[config.mk]
export PLATFORM = asap7
export DESIGN_NAME = pmp_entry_match
export DESIGN_NICKNAME = d
export VERILOG_FILES = /design/src/rtl/pmp_seq_checker_pkg.sv /design/src/rtl/pmp_entry_match.sv
export SDC_FILE = /design/constraint.sdc
export NUM_CORES = 1
export LEC_CHECK = 0
export ABC_AREA = 1
export BUFFER_PORTS_ARGS = -buffer_cell BUFx4_ASAP7_75t_R
export CAP_MARGIN = 20
export CORE_UTILIZATION = 40
export CORNER = BC
export DETAILED_ROUTE_END_ITERATION = 8
export GPL_TIMING_DRIVEN = 0
export PLACE_DENSITY = 0.65
export SKIP_LAST_GASP = 1
export SYNTH_ARGS = -nofsm -noshare
export SYNTH_HDL_FRONTEND = slang
export SYNTH_SLANG_ARGS = --single-unit
[constraint.sdc]
# times in ps, capacitances in fF
create_clock -name vclk -period 330
set_input_delay 16.5 -clock vclk [all_inputs]
set_output_delay 16.5 -clock vclk [all_outputs]
set_load 5 [all_outputs]
[src/rtl/pmp_seq_checker_pkg.sv]
`default_nettype none
// +--------------------------------------------------------------------------+
// | cep_define                                                               |
// | Shared PMP types, CSR map and cfg legalisation (PMP_NAPOT_EN aware).     |
// | Revision: 1.0                                                            |
// +--------------------------------------------------------------------------+
package cep_define;

  localparam logic [31:0] CSR_PMPCFG0  = 32'h0000_03A0;
  localparam logic [31:0] CSR_PMPADDR0 = 32'h0000_03B0;
  localparam logic [1:0]  PRIV_M       = 2'b11;

  typedef enum logic [1:0] {
    A_OFF   = 2'd0,
    A_TOR   = 2'd1,
    A_NA4   = 2'd2,
    A_NAPOT = 2'd3
  } pmp_amode_e;

  typedef enum logic [1:0] {
    OPER_READ  = 2'd0,
    OPER_WRITE = 2'd1,
    OPER_EXEC  = 2'd2
  } pmp_oper_e;

  typedef struct packed {
    logic       l;
    logic [1:0] rsvd;
    pmp_amode_e a;
    logic       x;
    logic       w;
    logic       r;
  } pmp_cfg_t;

  // Reserved bits always read back as zero; naturally-aligned modes fold to OFF
  // when the NAPOT/NA4 matcher is not built.
  function automatic pmp_cfg_t cfg_legalize(input logic [7:0] raw);
    pmp_cfg_t c;
    c      = pmp_cfg_t'(raw);
    c.rsvd = 2'b00;
`ifdef PMP_NAPOT_EN
    c.a    = c.a;
`else
    if (c.a == A_NA4 || c.a == A_NAPOT) begin
      c.a = A_OFF;
    end
`endif
    return c;
  endfunction

endpackage
`default_nettype wire

[src/rtl/pmp_entry_match.sv]
`default_nettype none
// +--------------------------------------------------------------------------+
// | pmp_entry_match                                                          |
// | Combinational range and permission check of one PMP entry.               |
// | NA4/NAPOT decoding only when PMP_NAPOT_EN is defined.                    |
// | Revision: 1.0                                                            |
// +--------------------------------------------------------------------------+
module pmp_entry_match
  import cep_define::*;
(
  input  pmp_cfg_t    cfg,
  input  logic [31:0] addr_prev,
  input  logic [31:0] addr_cur,
  input  logic [31:0] acc_addr,
  input  logic [1:0]  acc_size,
  input  logic [1:0]  priv_mode,
  input  pmp_oper_e   oper,
  output logic        hit,
  output logic        allow
);

  // 36-bit byte addresses so that region ends up to 2^35 never wrap.
  logic [35:0] acc_lo;
  logic [35:0] acc_hi;
  logic [35:0] rgn_lo;
  logic [35:0] rgn_hi;
  logic        rgn_en;
  logic        contained;
  logic        perm;

  assign acc_lo = {4'b0000, acc_addr};
  assign acc_hi = acc_lo + (36'd1 << acc_size);

`ifdef PMP_NAPOT_EN
  logic [35:0] napot_p;
  logic [35:0] napot_len;
  assign napot_p   = {4'b0000, addr_cur};
  assign napot_len = ((napot_p ^ (napot_p + 36'd1)) + 36'd1) << 2;
`endif

  always_comb begin
    rgn_lo = '0;
    rgn_hi = '0;
    rgn_en = 1'b0;
    case (cfg.a)
      A_TOR: begin
        rgn_lo = {2'b00, addr_prev, 2'b00};
        rgn_hi = {2'b00, addr_cur, 2'b00};
        rgn_en = 1'b1;
      end
`ifdef PMP_NAPOT_EN
      A_NA4: begin
        rgn_lo = {2'b00, addr_cur, 2'b00};
        rgn_hi = {2'b00, addr_cur, 2'b00} + 36'd4;
        rgn_en = 1'b1;
      end
      A_NAPOT: begin
        rgn_lo = (napot_p & (napot_p + 36'd1)) << 2;
        rgn_hi = ((napot_p & (napot_p + 36'd1)) << 2) + napot_len;
        rgn_en = 1'b1;
      end
`endif
      default: begin
        rgn_en = 1'b0;
      end
    endcase
  end

  // An empty TOR region (lo >= hi) must not register even a partial overlap.
  assign hit       = rgn_en && (rgn_lo < rgn_hi) && (acc_lo < rgn_hi) && (acc_hi > rgn_lo);
  assign contained = rgn_en && (rgn_lo < rgn_hi) && (acc_lo >= rgn_lo) && (acc_hi <= rgn_hi);

  always_comb begin
    perm = 1'b0;
    case (oper)
      OPER_READ:  perm = cfg.r;
      OPER_WRITE: perm = cfg.w;
      OPER_EXEC:  perm = cfg.x;
      default:    perm = 1'b0;
    endcase
  end

  assign allow = contained && (((priv_mode == PRIV_M) && !cfg.l) || perm);

endmodule
`default_nettype wire

# --- Word-level counts from Yosys, hierarchy flattened ---
# Cells that the tools add are included.
# W data, S select, Z words.
op_classes:
  n_addsub: 1
  n_mux: 4
  eq_ne: 4
  reduce_logical: 10
  n_shift: 1
  n_lt_le_gt_ge: 5
ops:
  columns: ["operator", "n"]
  rows:
  - ["$mux W34", 2]
  - ["$add A32 B36 Y36", 1]
  - ["$ge A32 B36 Y1", 1]
  - ["$gt A36 B36 Y1", 1]
  - ["$le A36 B36 Y1", 1]
  - ["$lt A32 B36 Y1", 1]
  - ["$lt A36 B36 Y1", 1]
  - ["$shl A1 B2 Y36 const A", 1]
  - ["$logic_and A1 B1 Y1", 7]
  - ["$eq A2 B1 Y1 const B", 2]
  - ["$eq A2 B2 Y1 const B", 2]
  - ["$pmux W1 S3", 1]
  - ["$logic_not A2 Y1", 1]
  - ["$logic_not A1 Y1", 1]
  - ["$logic_or A1 B1 Y1", 1]
  - ["$mux W1", 1]
word_totals:
  regBits: 0
  word_cells: 25

# --- Longest topological paths before layout ---
# Gate-level depths: netlist (run 1).
depth:
  depth_word: 7
  depth_mapped: 19

# --- Least setup slack after synthesis (run 1) ---
# No wires, ideal clock.
synth_path:
  path_type: "input-to-output"
  from: "input port acc_addr[7]"
  to: "output port hit"
  slack_ps: 37.4
  path_stages: 16
  arrival_ps: 276.1
  cell_sequence: "BUFx3 > NAND2x1 > NOR2x1 > INVx1 > AOI21x1 > BUFx12f > NAND2x2 > OAI21x1 > NAND2x2 > OAI22x1 > NOR2x1 > NAND2x2 > NOR2x2 > NAND3x1 > OAI21x1 > AOI21x1"
synth_via:
  elab_chain_len: 3
  word_cells_on_any_way: 5
synth_lines:
  columns: ["element", "line", "rtl"]
  rows:
  - ["start: declaration", "pmp_entry_match.sv:14", "input logic [31:0] acc_addr,"]
  - ["$add A32 B36 Y36 or $lt A32 B36 Y1 (tied branches)", "pmp_entry_match.sv:32, pmp_entry_match.sv:70", null]
  - ["$gt A36 B36 Y1 or $logic_and A1 B1 Y1 (tied branches)", "pmp_entry_match.sv:70", "assign hit = rgn_en && (rgn_lo < rgn_hi) && (acc_lo < rgn_hi) && (acc_hi > rgn_lo);"]
  - ["$logic_and A1 B1 Y1 (*)", "pmp_entry_match.sv:70", null]
  - ["end: declaration", "pmp_entry_match.sv:18", "output logic hit,"]
# Every way passes the cells marked *; elsewhere a longest branch is shown, timed or not.

# --- Worst setup path after layout (run 1) ---
layout_path:
  from: "input port acc_addr[2]"
  to: "output port allow"
layout_via:
  elab_chain_len: 4
  word_cells_on_any_way: 6
layout_lines:
  columns: ["element", "line", "rtl"]
  rows:
  - ["$add A32 B36 Y36 or $ge A32 B36 Y1 (tied branches)", "pmp_entry_match.sv:32, pmp_entry_match.sv:71", null]
  - ["$le A36 B36 Y1 or $logic_and A1 B1 Y1 (tied branches)", "pmp_entry_match.sv:71", "assign contained = rgn_en && (rgn_lo < rgn_hi) && (acc_lo >= rgn_lo) && (acc_hi <= rgn_hi);"]
  - ["$logic_and A1 B1 Y1 (*)", "pmp_entry_match.sv:71", null]
  - ["$logic_and A1 B1 Y1 (*)", "pmp_entry_match.sv:83", "assign allow = contained && (((priv_mode == PRIV_M) && !cfg.l) || perm);"]
  - ["end: declaration", "pmp_entry_match.sv:19", "output logic allow"]
# Marked as above.

==> flow_summary.toml, run 1 <==
[setup_path]
crit_family = "simple AND/OR/NAND/NOR gates"
path_class = "in2out"
critPathMaxFanout = 6
crit_path_top_delay_cell = "XOR2x2"
max_stage_delay_ps = 35
crit_arrival_ps = 303
worstSetupEndpointType = "output pin"
required_ps = 314
start_kind = "primary input"
path_cells = "BUFx4f > INVx4 > AOI211x1 > BUFx3 > AOI21x1 > BUFx6f > NOR2x2 > NAND2x1 > XOR2x2 > NOR2x2 > AO21x1 > NOR3x1 > NAND2x1 > NOR2x2 > OAI21x1 > NAND2x1 > AOI21x1 > BUFx6f"
cp_num_buf_inv = 5

[yosys]
yosysUniqueCellTypes = 43
yosys_warnings = 1
synthTopCellsByArea = "NAND2x1 (15%), NOR2x1 (14%), OAI21x1 (9.3%), XOR2x2 (8.4%), INVx1 (7.8%)"
synth_fa_ha_area_share_pct = 2.298
netlist_area_um2 = 102.8
synth.most_common_cell = "INVx1"
synth-simple-area-share_pct = 49.39
seq_area_frac_synth_pct = 0
synth_xor_area_share_pct = 9.858
syn_nets = 1179
ys_top_cells_by_count = "INVx1 (184), NAND2x1 (175), NOR2x1 (165)"
netlist.area_leader.share_pct = 14.89
synth_comb_area_leader = "simple AND/OR/NAND/NOR gates"
synth_compound_area_share_pct = 28.11
syn_inst = 1069
syn-mean-instance-area_um2 = 0.09615
yosysTopAreaCell = "NAND2x1"

[pwr]
seqPwrFrac_pct = 0
power_density_mw_per_mm2 = 3632
irDropWorstVdd_v = 0.001094
switching_power_uw = 250.7
p_clk_share_pct = 0
p_leak_uw = 0.08351
p_int_uw = 194.0
p_comb_share_pct = 100.0
swShare_pct = 56.36

[global_routing]
globalRouteOverflowTotal = 0
grt_pass1_wl_mm = 4.175
grt_max_degree = 11
grt_util_all_layers_pct = 9.915
grt_pass1_vias = 8402

[run]
drv_cap = 0

[placement]
placed_cell_area_um2 = 116.1
place_congestion = 0.5947
port_buffers = 97
dpl.hpwl_mm = 2.365

[die]
die_w_um = 18.03
io_pins = 112
initial_core_util_pct = 40.37
die-area_um2 = 325.1
die_h_um = 18.03
core_um2 = 254.6
rows = 59

[cells_and_area]
fillers = 1469
multi_input_area_um2 = 93.92
seq_cells = 0
fin_nets = 1319
regArea_um2 = 0
clkbuf_count = 0
areaGrowthSynthToFinish_pct = 19.16
stdcell_area_um2 = 122.5
drive_gt1_share_pct = 30.74
antennaDiodeCount = 0
utilization_pct = 48.10

[route]
first_pass_iters = 4
drc = 0
routed_wirelength_mm = 2.742
via_per_inst = 6.950
num_vias = 9209
dr.first_iter.drc_count = 98
ant_nets = 0
post_drt_wl_per_cell_um = 2.069

[status]
status = "completed"

[sta]
worst_pin_slew_ps = 52.99
max_slew_margin_pct = 83.44
hold_viol = 0
slew_violations = 0
period_minus_slack_ps = 320.0
setup_viol = 0
min_period_over_period_pct = 96.96
max_freq_mhz = 3125

[cts]
hold_buffers = 0

[worst_hold_path]
hp-class = "in2out"
## power groups by stage
stage,Sequential [uW],Combinational (uW),Clock (uW)
floorplan,0,335,0
global placement,0,422,0
detailed placement,0,423,0
CTS,0,435,0
global route,0,462,0
finish,0,445,0
## worst paths after layout
check / from / end / slack [ps] / cells after the start
worst max-delay path: acc_addr[2] / allow / 10 / 18
worst min-delay path: cfg[2] / allow / 112 / 7
## logic make-up (layout without fill, tap and decap cells)
logic type      Yosys count  after routing
simple gates            520            520
xor+xnor                 63             63
compound gates          252            252
fa+ha+maj                18             18
buf+inv                 216            354
## layout make-up
cell class | count | area share, %
multi-input combinational | 853 | 76.68
timing repair buffer | 138 | 11.47
inverter | 191 | 7.059
tap | 118 | 2.809
buffer | 25 | 1.976
## worst min-delay path: stages
cell and delay [ps]:
BUFx4 14, AO32x1 17, OAI21x1 8, AOI21x1 6, NAND3x1 8, AOI21x1 10
BUFx6f 15
## routing by layer
| metal | wire, um | track usage (%) | vias to the layer above |
|---|---|---|---|
| M1 | - | - | 3725 |
| M2 | 1053 | 23.40 | 4935 |
| M3 | 1420 | 22.06 | 481 |
| M4 | 223 | 1.132 | 68 |
| M5 | 44 | 0.7846 | 0 |
| M6 | 0 | 0 | 0 |
| M7 | 0 | 0 | - |
## stage by stage
step	worst slack, ps	std cells	hold WS (ps)	setup TNS [ps]	total power (uW)
2_1_floorplan	37.43	1069	78.67	0	335.3
3_3_place_gp	-58.96	1284	117.8	-114.0	421.7
3_5_place_dp	-58.09	1284	118.6	-113.7	423.5
4_1_cts	0.06176	1307	118.8	0	435.3
5_1_grt	-0.3221	1325	115.7	-0.4149	462.4
6_report	10.04	1325	111.7	0	444.8
## cells in the final DEF, fill, tap and decap left out, types with 3 or more instances in the layout
master and instances:
AO221x1 3, AO22x1 7, AO21x1 45, OAI21x1 82, NAND3x2 3, INVx3 3
BUFx4f 5, AOI22x1 7, BUFx6f 11, NAND2x2 24, AND5x1 3, AND3x1 54
AO32x1 4, BUFx2 16, AND2x2 28, OA21x2 20, AND4x1 12, INVx1 180
BUFx3 37, OAI22x1 8, NAND3x1 30, MAJx2 18, NAND2x1 165, AOI21x1 64
OR4x1 3, XNOR2x2 7, INVx2 5, BUFx4 92, OR2x2 4, NOR3x1 8
XOR2x2 54, NOR2x2 27, AOI221x1 4, NOR2x1 151, INVx4 3, OA211x2 4
## what timing repair did
action                                  4_1_cts  5_1_grt
gates cloned                                  1        0
gates resized for setup                      35       29
setup buffers                                22       19
pin swaps                                    21       42
endpoints found under the setup margin        2        2
No activity file was read; power rests on OpenSTA's default activity.
==> run 2, diff against run 1 <==
--- a/config.mk
+++ b/config.mk
@@ -8,11 +8,11 @@
 export ABC_AREA = 1
 export BUFFER_PORTS_ARGS = -buffer_cell BUFx4_ASAP7_75t_R
 export CAP_MARGIN = 20
+export CORE_ASPECT_RATIO = 0.5
 export CORE_UTILIZATION = 40
 export CORNER = BC
 export DETAILED_ROUTE_END_ITERATION = 8
 export GPL_TIMING_DRIVEN = 0
-export PLACE_DENSITY = 0.65
 export SKIP_LAST_GASP = 1
 export SYNTH_ARGS = -nofsm -noshare
 export SYNTH_HDL_FRONTEND = slang
==> run 2 against run 1 <==
  * Global-route usage grew 0.22 points
  * Worst setup slack worse by 3.7 ps
  * Total power grew 2.2%
  * Fmax down 1.1%
  * Count of clock-buffer cells in the layout unchanged
  * Sequential share of layout area unchanged
  * Sequential cell count is the same
  * Largest cell class unchanged
  * Largest power group unchanged
==> flow_summary.toml, run 2 (same netlist as run 1, synthesis figures left out) <==
[cells_and_area]
fin_nets = 1333
seq_cells = 0
areaGrowthSynthToFinish_pct = 19.80
final_cell_mix = "INVx1 (178), NAND2x1 (166), NOR2x1 (146), BUFx4 (92), OAI21x1 (82)"
final_common_cell = "INVx1"
drive_gt1_share_pct = 31.94
clkbuf_count = 0
antennaDiodeCount = 0
utilization_pct = 49.16
regArea_um2 = 0

[sta]
setup_viol = 0
min_period_over_period_pct = 98.07
slew_violations = 0
max_slew_margin_pct = 82.45
hold_viol = 0
hold-worst-slack_ps = 110.8
worst_pin_slew_ps = 56.17
period_minus_slack_ps = 323.6
max_freq_mhz = 3090

[pwr]
p_leak_uw = 0.08489
p_int_uw = 199.3
seqPwrFrac_pct = 0
p_comb_share_pct = 100.0
switching_power_uw = 255.1
power_density_mw_per_mm2 = 3691
swShare_pct = 56.14
irDropWorstVdd_v = 0.001174
p_clk_share_pct = 0

[setup_path]
crit_arrival_ps = 307
required_ps = 314
path_class = "in2out"
start_kind = "primary input"
max_stage_delay_ps = 23
critPathMaxFanout = 5
path_cells = "BUFx4 > NAND2x1 > NOR2x1 > AND2x2 > INVx2 > NOR2x1 > NAND2x1 > INVx1 > AOI21x1 > NOR2x2 > NOR2x1 > NOR2x1 > NAND2x1 > NOR2x1 > NAND3x1 > NOR2x1 > OAI21x1 > AOI21x1 > BUFx6f"
crit_path_frequent_cell = "NOR2x1"
crit_path_top_delay_cell = "AND2x2"
worstSetupEndpointType = "output pin"

[global_routing]
globalRouteOverflowTotal = 0
grt_pass1_vias = 8539
grt_pass1_wl_mm = 4.273
grt_util_all_layers_pct = 10.13
grt_max_degree = 11

[die]
io_pins = 112
rows = 41
die-area_um2 = 329.0
die_h_um = 13.34
die_w_um = 24.67
initial_core_util_pct = 41.04
core_um2 = 250.5

[placement]
place_congestion = 0.6368
port_buffers = 97
dpl.hpwl_mm = 2.484

[route]
wl_m3_mm = 1.345
first_pass_iters = 4
via_per_inst = 7.318
route.m4.wl_um = 282
ant_nets = 0
dr.first_iter.drc_count = 89
top_layer_used = "M7"
num_vias = 9535
routed_wirelength_mm = 2.892
post_drt_wl_per_cell_um = 2.219
m2_length_mm = 1.167
drc = 0

[worst_hold_path]
hp-class = "in2out"

[status]
status = "completed"

[run]
drv_cap = 0
## run 2: cell count changes in the layout (fill, tap and decap cells not counted), sizes merged
cell | before | now
BUF | 163 | 177
## run 2: power by group through the flow
stage	Sequential (uW)	Clock [uW]	Combinational (uW)
after floorplan	0	0	335
after global placement	0	0	422
after detailed placement	0	0	425
after CTS	0	0	435
after global routing	0	0	472
final	0	0	454
## run 2: worst paths after layout
check / from / endpoint / cells after the start
worst max-delay path: acc_addr[6] / hit / 19
worst min-delay path: addr_prev[31] / allow / 6
## run 2: layer usage
layer  GRT usage, %  vias to the layer above
M7                0                        -
M6                0                        2
M5            1.909                        2
M4            1.383                       90
M3            20.47                      552
M2            25.06                     5135
M1                -                     3754
## run 2: what timing repair did
item	4_1_cts	5_1_grt
setup buffers	16	39
resized for setup	25	42
endpoints found under the setup margin	2	2
hold endpoints to repair	0	0
hold buffers	0	0
pin swaps	5	40
## run 2: cell type report
type               count  area (um2)
plain buffers         25       2.479
fillers             1395       127.3
inverters            191       8.646
multi-input cells    853       94.26
well taps             82       2.391
repair buffers       152       15.37
## run 2: critical path, delay by kind of cell
| kind | cells | cell delay (ps) |
|---|---|---|
| simple gates | 12 | 187 |
| compound gates | 3 | 36 |
| buf+inv | 4 | 59 |
## run 2: stage by stage
stage | TNS [ps] | setup slack [ps] | instances | cell area [um2] | total power, uW
floorplan | 0 | 37.43 | 1069 | 102.8 | 335.3
global placement | -120.7 | -62.66 | 1248 | 115.1 | 422.2
detailed placement | -119.0 | -61.91 | 1248 | 115.1 | 425.0
CTS | -4.832 | -2.532 | 1264 | 117.6 | 435.0
global route | -0.9323 | -0.6262 | 1303 | 123.1 | 472.0
finish | 0 | 6.359 | 1303 | 123.1 | 454.5
==> run 3, diff against run 2 <==
==> constraint.sdc (replaced) <==
# times in ps, capacitances in fF
create_clock -name vclk -period 285
set_input_delay 14.25 -clock vclk [all_inputs]
set_output_delay 14.25 -clock vclk [all_outputs]
set_load 5 [all_outputs]
==> run 3 against run 2 <==
  * The run now ends with setup timing unresolved
  * Routed wire length is 3.3% higher
  * Combinational power rose by 20%
  * Final area is 3.2% higher
  * Hold slack got worse by 2.5 ps
  * Via count up 1.9%
  * Total power rose by 20%
==> flow_summary.toml, run 3 (same netlist as run 1, synthesis figures left out) <==
[cells_and_area]
drive_gt1_share_pct = 34.75
fillers = 1394
final_common_cell = "INVx1"
final_cell_mix = "INVx1 (172), NAND2x1 (156), NOR2x1 (141), BUFx4 (89), OAI21x1 (82)"
fin_nets = 1355
areaGrowthSynthToFinish_pct = 23.65
instances_no_fill = 1325
seq_cells = 0
clkbuf_count = 0
regArea_um2 = 0
antennaDiodeCount = 0

[sta]
setup_slack_ps = -23.04
worst_pin_slew_ps = 54.82
setup_viol = 2
slew_violations = 0
max_freq_mhz = 3246
max_slew_margin_pct = 82.87
hold_viol = 0
period_minus_slack_ps = 308.0
min_period_over_period_pct = 108.1
rsz0062_at_grt = "true"

[setup_path]
worstSetupEndpointType = "output pin"
start_kind = "primary input"
crit_arrival_ps = 294
critPathMaxFanout = 10
crit_path_frequent_cell = "AOI21x1"
path_cells = "BUFx4 > INVx4 > NAND2x2 > BUFx3 > BUFx12f > NOR2x2 > BUFx3 > NOR2x1 > INVx1 > AND3x1 > AND3x1 > NAND2x1 > OAI21x1 > AOI21x1 > AOI21x1 > NAND3x1 > AOI21x1 > BUFx6f"
path_class = "in2out"
crit_family = "buffers and inverters"
max_stage_delay_ps = 24
crit_path_top_delay_cell = "AND3x1"
required_ps = 271
cp_num_buf_inv = 7

[placement]
port_buffers = 97
place_congestion = 0.6252
dpl.hpwl_mm = 2.499
dp_cells = 1248

[status]
status = "finished with violations"
failed_checks = "setup timing"

[pwr]
power_density_mw_per_mm2 = 4294
swShare_pct = 55.58
p_leak_uw = 0.08935
finalPower_uw = 545.7
p_clk_share_pct = 0
irDropWorstVdd_v = 0.001442
p_comb_share_pct = 100.0
p_int_uw = 242.3
seqPwrFrac_pct = 0
switching_power_uw = 303.3

[route]
drc = 0
dr.first_iter.drc_count = 138
via_per_inst = 7.333
ant_nets = 0
first_pass_iters = 4
route.m4.wl_um = 304
num_vias = 9716
wl_m3_mm = 1.364
m2_length_mm = 1.212
routed_wirelength_mm = 2.987
post_drt_wl_per_cell_um = 2.254

[worst_hold_path]
hp-class = "in2out"

[die]
rows = 41
die_w_um = 24.67
initial_core_util_pct = 41.04
die-area_um2 = 329.0
io_pins = 112
die_h_um = 13.34
core_um2 = 250.5

[global_routing]
globalRouteOverflowTotal = 0
grt_pass1_wl_mm = 4.541
grt_pass1_vias = 8896
grt_util_all_layers_pct = 10.73
grt_max_degree = 11

[run]
drv_cap = 0
==> run 3: final cells by class <==
cell class | instances | area [um2] | share of cell area [%]
plain buffers | 25 | 2.697 | 2.122
inverters | 191 | 8.952 | 7.044
multi-input cells | 853 | 95.11 | 74.83
well taps | 82 | 2.391 | 1.881
repair buffers | 174 | 17.95 | 14.12
==> run 3: per-layer routing <==
layer  GRT usage [%]  share of wire, %  up-vias
M5             1.984               3.5        2
M3             21.24                46      595
M1                 -                 -     3799
M4             1.957                10      100
M2             26.61                41     5220
M6                 0                 0        0
M7                 0                 0        -
==> run 3: path summary, 6_finish.rpt <==
check,start,to,cells past startpoint
max,cfg[4],allow,18
min,addr_prev[31],allow,6
==> run 3: through the flow <==
stage          utilization (%)  hold WS (ps)  setup WS (ps)  instance area (um2)  setup TNS [ps]
2_1_floorplan                -         74.17        -0.6127                103.1         -0.9545
3_3_place_gp             46.06         111.6         -97.55                115.4          -189.3
3_5_place_dp             46.06         112.2         -98.62                115.4          -190.6
4_1_cts                  50.04         106.7         -17.77                125.3          -35.13
5_1_grt                  50.74         109.3         -32.19                127.1          -63.57
6_report                 50.74         108.3         -23.04                127.1          -43.21
==> run 3: power groups by stage <==
stage          Combinational, uW  Clock [uW]  Sequential [uW]
2_1_floorplan                389           0                0
3_3_place_gp                 490           0                0
3_5_place_dp                 495           0                0
4_1_cts                      538           0                0
5_1_grt                      566           0                0
6_report                     546           0                0
==> run 3: repair_timing <==
item / in CTS / in global routing
setup endpoints to repair: 2 / 2
setup buffers: 59 / 16
resized for setup: 96 / 8
gates cloned: 2 / 0
pin swaps: 70 / 43
hold buffers: 0 / 0
